==> config.mk <==
export PLATFORM = ihp-sg13g2
export DESIGN_NAME = pixel_stream_reader
export DESIGN_NICKNAME = d
export VERILOG_FILES = /design/src/rtl/pixel_stream_reader_pkg.sv /design/src/rtl/stream_skid_buffer.sv /design/src/rtl/pixel_stream_reader.sv
export SDC_FILE = /design/constraint.sdc
export NUM_CORES = 1
export LEC_CHECK = 0
export BUFFER_PORTS_ARGS = -buffer_cell sg13g2_buf_2
export CAP_MARGIN = 10
export CORE_MARGIN = 24
export CORE_UTILIZATION = 46
export DETAILED_ROUTE_END_ITERATION = 12
export PLACE_DENSITY = 0.74
export SLEW_MARGIN = 10
export SYNTH_ARGS = -nofsm -noshare
export SYNTH_HDL_FRONTEND = slang
export SYNTH_HIERARCHICAL = 1
export SYNTH_SLANG_ARGS = --single-unit
export TNS_END_PERCENT = 10
==> constraint.sdc <==
create_clock -name clk -period 3.65 [get_ports clk]
set_input_delay 0.73 -clock clk [delete_from_list [all_inputs] [get_ports clk]]
set_output_delay 0.73 -clock clk [all_outputs]
set_load 0.02 [all_outputs]
==> src/rtl/pixel_stream_reader_pkg.sv <==
// Shared definitions for the frame-buffer stream reader:
// FSM state encoding and the packed pixel width helper.
package pixel_stream_reader_pkg;

  typedef enum logic [1:0] {
    ST_IDLE  = 2'd0,
    ST_RUN   = 2'd1,
    ST_FLUSH = 2'd2,
    ST_DONE  = 2'd3
  } rd_state_t;

  function automatic int pix_width(
    input int iw,
    input int ch
  );
    return iw * ch;
  endfunction

endpackage

==> src/rtl/stream_skid_buffer.sv <==
// Two-entry skid buffer carrying data+last, head presented combinationally.
// Ports: push/push_data/push_last in, pop in, head_* out, occ (0..2) out.
module stream_skid_buffer #(
  parameter int W = 24
) (
  input  logic         clk,
  input  logic         reset,
  input  logic         push,
  input  logic [W-1:0] push_data,
  input  logic         push_last,
  input  logic         pop,
  output logic [W-1:0] head_data,
  output logic         head_last,
  output logic         head_valid,
  output logic [1:0]   occ
);

  logic [W-1:0] d0, d1;
  logic         l0, l1;
  logic [1:0]   cnt;
  logic         pop_ok, push_ok;

  assign pop_ok  = pop && (cnt != 2'd0);
  assign push_ok = push && ((cnt != 2'd2) || pop_ok);

  always_ff @(posedge clk) begin
    if (reset) begin
      cnt <= 2'd0;
      d0  <= '0;
      d1  <= '0;
      l0  <= 1'b0;
      l1  <= 1'b0;
    end else begin
      unique case ({push_ok, pop_ok})
        2'b10: begin
          if (cnt == 2'd0) begin
            d0 <= push_data;
            l0 <= push_last;
          end else begin
            d1 <= push_data;
            l1 <= push_last;
          end
          cnt <= cnt + 2'd1;
        end
        2'b01: begin
          d0  <= d1;
          l0  <= l1;
          cnt <= cnt - 2'd1;
        end
        2'b11: begin
          // Occupancy unchanged; new entry lands behind the survivor.
          if (cnt == 2'd1) begin
            d0 <= push_data;
            l0 <= push_last;
          end else begin
            d0 <= d1;
            l0 <= l1;
            d1 <= push_data;
            l1 <= push_last;
          end
        end
        default: ;
      endcase
    end
  end

  assign head_data  = d0;
  assign head_last  = l0;
  assign head_valid = (cnt != 2'd0);
  assign occ        = cnt;

endmodule

==> src/rtl/pixel_stream_reader.sv <==
// Walks a sync-read pixel RAM and streams pixels over valid/ready.
// Ports: start/busy/done control, mem_* RAM read, output_* stream;
// stall_count exists only when STREAM_STATS_EN is defined.
module pixel_stream_reader
  import pixel_stream_reader_pkg::*;
#(
  parameter int I_WIDTH      = 8,
  parameter int CHANNELS     = 3,
  parameter int TOTAL_PIXELS = 2048,
  parameter int ADDR_WIDTH   = 11
) (
  input  logic                                   clk,
  input  logic                                   reset,
  input  logic                                   start,
  output logic                                   busy,
  output logic                                   done,
  output logic                                   mem_rd_en,
  output logic [ADDR_WIDTH-1:0]                  mem_addr,
  input  logic [pix_width(I_WIDTH,CHANNELS)-1:0] mem_rd_data,
  output logic [pix_width(I_WIDTH,CHANNELS)-1:0] output_data,
  output logic                                   output_valid,
  input  logic                                   output_ready,
  output logic                                   output_last
`ifdef STREAM_STATS_EN
  ,
  output logic [31:0]                            stall_count
`endif
);

  localparam int PW = pix_width(I_WIDTH, CHANNELS);
  localparam logic [ADDR_WIDTH-1:0] LAST_ADDR =
    ADDR_WIDTH'(TOTAL_PIXELS - 1);

  rd_state_t             state, state_nx;
  logic [ADDR_WIDTH-1:0] rd_addr;
  logic                  inflight, inflight_last;
  logic                  issue_last, pop, head_last;
  logic [1:0]            occ;

  assign pop        = output_valid && output_ready;
  assign issue_last = (rd_addr == LAST_ADDR);
  assign mem_addr   = rd_addr;
  assign busy       = (state != ST_IDLE);
  assign done       = (state == ST_DONE);

  always_comb begin
    state_nx  = state;
    mem_rd_en = 1'b0;
    unique case (state)
      ST_IDLE: begin
        if (start) state_nx = ST_RUN;
      end
      ST_RUN: begin
        // occ + inflight - pop < 2, kept unsigned
        mem_rd_en = ({1'b0, occ} + {2'b00, inflight})
                  < (3'd2 + {2'b00, pop});
        if (mem_rd_en && issue_last) state_nx = ST_FLUSH;
      end
      ST_FLUSH: begin
        if (pop && output_last) state_nx = ST_DONE;
      end
      ST_DONE: begin
        state_nx = ST_IDLE;
      end
      default: state_nx = ST_IDLE;
    endcase
  end

  always_ff @(posedge clk) begin
    if (reset) begin
      state         <= ST_IDLE;
      rd_addr       <= '0;
      inflight      <= 1'b0;
      inflight_last <= 1'b0;
    end else begin
      state         <= state_nx;
      inflight      <= mem_rd_en;
      inflight_last <= mem_rd_en && issue_last;
      if (state == ST_IDLE && start) rd_addr <= '0;
      else if (mem_rd_en)            rd_addr <= rd_addr + 1'b1;
    end
  end

  // The final pixel is tagged at issue time and rides the buffer.
  stream_skid_buffer #(
    .W (PW)
  ) u_skid (
    .clk        (clk),
    .reset      (reset),
    .push       (inflight),
    .push_data  (mem_rd_data),
    .push_last  (inflight_last),
    .pop        (pop),
    .head_data  (output_data),
    .head_last  (head_last),
    .head_valid (output_valid),
    .occ        (occ)
  );

  assign output_last = output_valid && head_last;

`ifdef STREAM_STATS_EN
  always_ff @(posedge clk) begin
    if (reset || (state == ST_IDLE && start)) begin
      stall_count <= '0;
    end else if (output_valid && !output_ready
                 && (stall_count != '1)) begin
      stall_count <= stall_count + 1'b1;
    end
  end
`endif

endmodule

==> flow_metrics.py, run 1 <==
metrics = {
    "logic_synthesis": {
        "ys.flop_type": "dfrbpq_1",
        "ys_seq_area_share_pct": 45.2,
        "synth_comb_area_leader": "compound AO/OA/AOI/OAI gates",
        "synth-compound-area-share_pct": 20.5,
        "synth_area_leaders": "dfrbpq_1, mux2_1, o21ai_1",
        "syn_avg_cell_area_um2": 16.6,
        "synth_mux_area_share_pct": 8.24,
        "ys_ff_latch": 67,
        "synthTopCellsByCount": "dfrbpq_1, o21ai_1, inv_1, mux2_1, a21oi_1",
        "netlist.top_cell.by_area": "dfrbpq_1",
        "synth_cell_types": 36,
        "synth_most_common_cell": "dfrbpq_1",
        "synth-simple-area-share_pct": 16.6,
        "synth_top_area_share_pct": 45.2,
        "syn_inst": 437,
        "syn_area_um2": 7260,
        "synth-xor-area-share_pct": 0.200,
        "ys.warnings.count": 4,
    },
    "clock_network": {
        "cts_hold_buf": 0,
        "postCtsResizedCells": 0,
        "cts_setup_buffers": 0,
        "numCtsBuffers": 17,
        "insertion_delay_ns": 0.33,
        "clockBufferDepth": 2,
        "ctsRootBufferMaster": "buf_4",
        "cts_tree": "built",
        "cts.sinks": 67,
        "clk_pin_slew_ns": 0.03,
        "h-tree-depth": 4,
    },
    "cells_and_area": {
        "fill_cells": 857,
        "final_net_count": 631,
        "antenna_cells": 0,
        "area_growth_pct": 20.0,
        "final_util_pct": 57.5,
        "layout-drive-gt1-share_pct": 16.3,
    },
    "sta": {
        "fmax_ghz": 0.484,
        "tightest_slew_ns": 0.417,
        "fin_crit_ns": 2.07,
        "slew_headroom_pct": 83.4,
        "final-hold-violation-count": 0,
        "drv_fanout": 1,
        "fin_skew_ns": 0.00346,
        "finalSetupTns_ns": 0,
        "fin_hold_ws_ns": 0.303,
        "drv_slew": 0,
        "setup_viol": 0,
        "post-route-period-util_pct": 56.7,
        "rsz0062_at_grt": "false",
    },
    "route": {
        "wl_per_cell_um": 23.7,
        "drc": 0,
        "viasPerCell": 5.75,
        "drtIter0Drc": 209,
        "vias": 3533,
        "drtAntennaViolNets": 0,
        "finalWirelength_um": 14600,
        "first_pass_iters": 4,
    },
    "grt": {
        "grt_pass1_wl_um": 23300,
        "gr-total-overflow": 0,
        "first_global_vias": 3526,
        "grt_max_degree": 17,
        "antenna_found_initial": 0,
        "grt_usage_pct": 6.66,
    },
    "power_and_ir_drop": {
        "p_sw_w": 0.000350,
        "p_leak_nw": 438,
        "p_comb_share_pct": 10.7,
        "ir_drop_uv": 3820,
        "power-per-cell-area_nw_per_um2": 206,
        "seq_power_share_pct": 58.2,
        "power_frac_clock_pct": 31.1,
        "intPower_w": 0.00145,
        "swShare_pct": 19.5,
    },
    "worst_setup_path": {
        "reg2reg_depth": 9,
        "critical_path.max_stage_delay_ns": 0.27,
        "end_kind": "output port",
        "path_cells": "nor2_2 -> inv_2 -> and2_2 -> a21oi_2 -> or2_2 -> inv_1 -> buf_2",
        "crit_type": "reg2out",
        "cp_max_fo": 8,
        "crit_path_start_kind": "flop",
        "cp_data_required_time_ns": 2.92,
        "slowest_stage": "dfrbpq_1",
        "worstPathArrival_ns": 1.34,
    },
    "hold_path": {
        "min_path_type": "reg2reg",
        "hold_depth": 2,
    },
    "floorplanning": {
        "die_x_um": 174,
        "start_util_pct": 47.9,
        "die_height_um": 174,
        "tapCellCount": 0,
        "ios": 68,
        "rows": 32,
        "dieArea_um2": 30200,
        "core-area_um2": 15200,
    },
    "placement": {
        "place.gp.congestion": 0.527,
        "port-buffer-count": 67,
        "place.detailed.hpwl_um": 11400,
    },
    "outcome": {
        "violations": "fanout limit",
        "status": "finished with violations",
    },
    "run": {
        "max_cap_viol_count": 0,
    },
}
layout make-up:
cell class / instances / area, um2 / area share [%]
Multi-Input combinational cell: 296 / 3300 / 37.9
Sequential cell: 67 / 3280 / 37.7
Timing Repair Buffer: 119 / 985 / 11.3
Tie cell: 67 / 486 / 5.58
Clock buffer: 17 / 392 / 4.50
Inverter: 35 / 194 / 2.23
Clock inverter: 13 / 70.8 / 0.812
path summary, 6_finish.rpt:
kind	from	endpoint	slack (ns)
setup / recovery	u_skid/occ[0]	mem_rd_en	1.58
hold / removal	inflight_last	u_skid/l1	0.30
setup reg to reg	u_skid/occ[0]	u_skid/head_data[5]	1.86
hold reg to reg	inflight_last	u_skid/l1	0.30
cells by family (layout without fill, tap and decap cells):
logic type	count (synthesis)	count (layout)
flops	67	67
buf+inv	72	184
other cells	2	67
xor+xnor	1	1
mux	33	33
simple gates	125	125
compound gates	137	137
layer usage:
metal	wire (um)	track usage, %
Metal4	375	0
Metal5	11	0
Metal3	6280	10.1
Metal2	7900	17.3
layout by cell type (no fill, tap or decap):
master    netlist  routed
a221oi_1       25      25
nand4_1         1       1
or2_1           5       5
buf_8           8      16
nand2_2         1       1
inv_1          33      46
a21o_1         26      26
dfrbpq_1       67      67
nand2_1        26      26
o21ai_1        51      51
and2_2          1       1
nor3_1          5       5
tiehi           2      67
nor2b_1         3       3
a21oi_1        32      32
nor4_2          7       7
and4_1          2       2
buf_1          11      52
or4_1           1       1
nand3b_1        1       1
nand2b_1        7       7
or3_2           1       1
a22oi_1         1       1
xor2_1          1       1
nor2_1         15      15
or2_2           1       1
nor4_1          4       4
and2_1         13      13
buf_2          11      67
buf_4           7       1
mux2_1         33      33
nand3_1        26      26
or3_1           4       4
inv_2           2       2
nor2_2          1       1
a21oi_2         2       2
critical path: cells and delay by family (launching register included):
kind,cells,cell delay [ns]
flops,1,0.27
buf+inv,3,0.21
simple gates,3,0.45
compound gates,1,0.08
per-stage QoR:
step           std cells  setup slack, ns  power (W)  cell area [um2]
2_1_floorplan        502             1.59    0.00119             7740
3_3_place_gp         584             1.60    0.00124             8250
3_5_place_dp         584             1.53    0.00125             8250
4_1_cts              614             1.56    0.00181             8710
5_1_grt              614             1.45    0.00187             8710
6_report             614             1.58    0.00180             8710
flip-flops by register name, summed over array words and instances (netlist names):
name	flops
u_skid/head_data	24
state	2
u_skid/occ	2
u_skid/head_last	1
mem_addr	11
inflight_last	1
u_skid/d1	24
inflight	1
u_skid/l1	1
power by group through the flow:
stage | sequential (W) | combinational, W | clock, W
finish | 0.00105 | 0.000192 | 0.000559
global route | 0.00105 | 0.000214 | 0.000607
detailed placement | 0.00106 | 0.000191 | 0
CTS | 0.00105 | 0.000192 | 0.000570
floorplan | 0.00106 | 0.000130 | 0
global placement | 0.00106 | 0.000186 | 0
Note: power is estimated with default switching activity, not from simulation.
==> run 2: changes to the inputs <==
Clock period 3.65 ns to 1.98 ns, I/O delays scaled along.
==> run 2 against run 1 <==
  * The flow still finishes with violations (fanout limit)
  * Non-clock buffer count rose by 2
  * Critical endpoint unchanged
  * Core utilization rose by 0.11 points
  * Worst hold slack got worse by 0.054 ns
  * Design area rose by 0.19%
  * Critical path type unchanged
  * Highest routed layer is now Metal4
  * Largest cell class unchanged
==> flow_metrics.py, run 2 (synthesis results as in run 1) <==
metrics = {
    "outcome": {
        "status": "finished with violations",
        "violations": "fanout limit",
    },
    "placement": {
        "place.gp.congestion": 0.526,
        "port-buffer-count": 67,
        "place.detailed.hpwl_um": 11300,
    },
    "floorplanning": {
        "start_util_pct": 47.9,
        "die_height_um": 174,
        "tapCellCount": 0,
        "dieArea_um2": 30200,
        "die_x_um": 174,
        "core-area_um2": 15200,
        "rows": 32,
        "ios": 68,
    },
    "clock_network": {
        "numCtsBuffers": 17,
        "clk_pin_slew_ns": 0.03,
        "cts_hold_buf": 0,
        "insertion_delay_ns": 0.33,
        "clockBufferDepth": 2,
        "h-tree-depth": 4,
        "cts_tree": "built",
        "ctsRootBufferMaster": "buf_4",
        "cts.sinks": 67,
    },
    "power_and_ir_drop": {
        "power-per-cell-area_nw_per_um2": 379,
        "p_leak_nw": 440,
        "ir_drop_uv": 5020,
        "design_power_total_w": 0.00331,
    },
    "route": {
        "vias": 3541,
        "drtAntennaViolNets": 0,
        "wl_per_cell_um": 23.1,
        "drc": 0,
        "viasPerCell": 5.75,
        "drtIter0Drc": 206,
        "first_pass_iters": 4,
        "finalWirelength_um": 14200,
    },
    "sta": {
        "tightest_slew_ns": 0.394,
        "slew_headroom_pct": 84.3,
        "rsz0062_at_grt": "false",
        "setup_viol": 0,
        "fmax_ghz": 0.544,
        "finalSetupTns_ns": 0,
        "drv_slew": 0,
        "fin_skew_ns": 0.00562,
        "fin_crit_ns": 1.84,
        "final-hold-violation-count": 0,
        "drv_fanout": 1,
        "post-route-period-util_pct": 92.8,
    },
    "grt": {
        "gr-total-overflow": 0,
        "grt_usage_pct": 6.48,
        "grt_max_degree": 17,
        "grt_pass1_wl_um": 23100,
        "first_global_vias": 3551,
        "antenna_found_initial": 0,
    },
    "cells_and_area": {
        "area_growth_pct": 20.2,
        "layout-drive-gt1-share_pct": 16.4,
        "antenna_cells": 0,
        "final_net_count": 633,
        "final_cell_mix": "buf_2, dfrbpq_1, tiehi",
        "final_common_cell": "buf_2",
    },
    "worst_setup_path": {
        "critPathBufInv": 3,
        "crit_type": "reg2out",
        "crit_path_start_kind": "flop",
        "cp_top_family": "simple AND/OR/NAND/NOR gates",
        "path_cells": "nor2_2 -> inv_2 -> and2_2 -> a21oi_2 -> or2_2 -> inv_1 -> buf_2",
        "cp_data_required_time_ns": 1.58,
        "worstPathArrival_ns": 1.44,
        "reg2reg_depth": 8,
        "slowest_stage": "dfrbpq_1",
        "worst-path-stages": 7,
        "cp_max_fo": 8,
        "critical_path.max_stage_delay_ns": 0.25,
        "end_kind": "output port",
    },
    "hold_path": {
        "min_path_type": "in2reg",
        "hold_depth": 3,
    },
    "run": {
        "max_cap_viol_count": 0,
    },
}
## run 2: path summary, 6_finish.rpt
| kind | endpoint | slack [ns] | startpoint |
|---|---|---|---|
| worst max-delay path | mem_rd_en | 0.14 | u_skid/occ[0] |
| worst min-delay path | u_skid/d1[23] | 0.25 | mem_rd_data[23] |
| worst max register to register | u_skid/head_data[12] | 0.30 | u_skid/occ[0] |
| worst min register to register | u_skid/head_data[19] | 0.30 | u_skid/d1[19] |
## run 2: power breakdown
| group | internal, W | switching, W |
|---|---|---|
| sequential | 0.00190 | 0.0000283 |
| combinational | 0.000141 | 0.000215 |
| clock | 0.000628 | 0.000396 |
## run 2: timing repair
| action | in CTS | in global routing |
|---|---|---|
| setup buffers | 0 | 4 |
| setup endpoints to repair | 0 | 1 |
| gates resized for setup | 0 | 0 |
## run 2: layout make-up
cell class	count	area, um2
Clock buffer	17	392
Clock inverter	13	70.8
Sequential cell	67	3280
Timing Repair Buffer	121	1000
Inverter	35	194
Multi-Input combinational cell	296	3300
Tie cell	67	486
Fill cell	833	6420
## run 2: layer usage
layer,track usage (%),vias to the layer above,routed length (um),share of wire [%]
Metal2,16.7,1544,7490,53
Metal1,-,1887,-,-
Metal4,0,0,538,3.8
Metal5,0,-,0,0
Metal3,10.0,110,6200,44
## run 2: metrics by stage
stage          cells  setup WS [ns]  hold slack, ns  utilization, %  cell area (um2)
3_5_place_dp     582          0.279           0.293            54.4             8240
3_3_place_gp     582          0.325           0.286            54.4             8240
4_1_cts          612         0.0556           0.230            57.4             8700
5_1_grt          616         0.0523           0.225            57.6             8730
6_report         616          0.143           0.249            57.6             8730
2_1_floorplan    502          0.394           0.275               -             7740
## run 2: tightest hold or removal path: stages
cell and delay (ns):
buf_2 0.06, nand3_1 0.04, a21oi_1 0.05
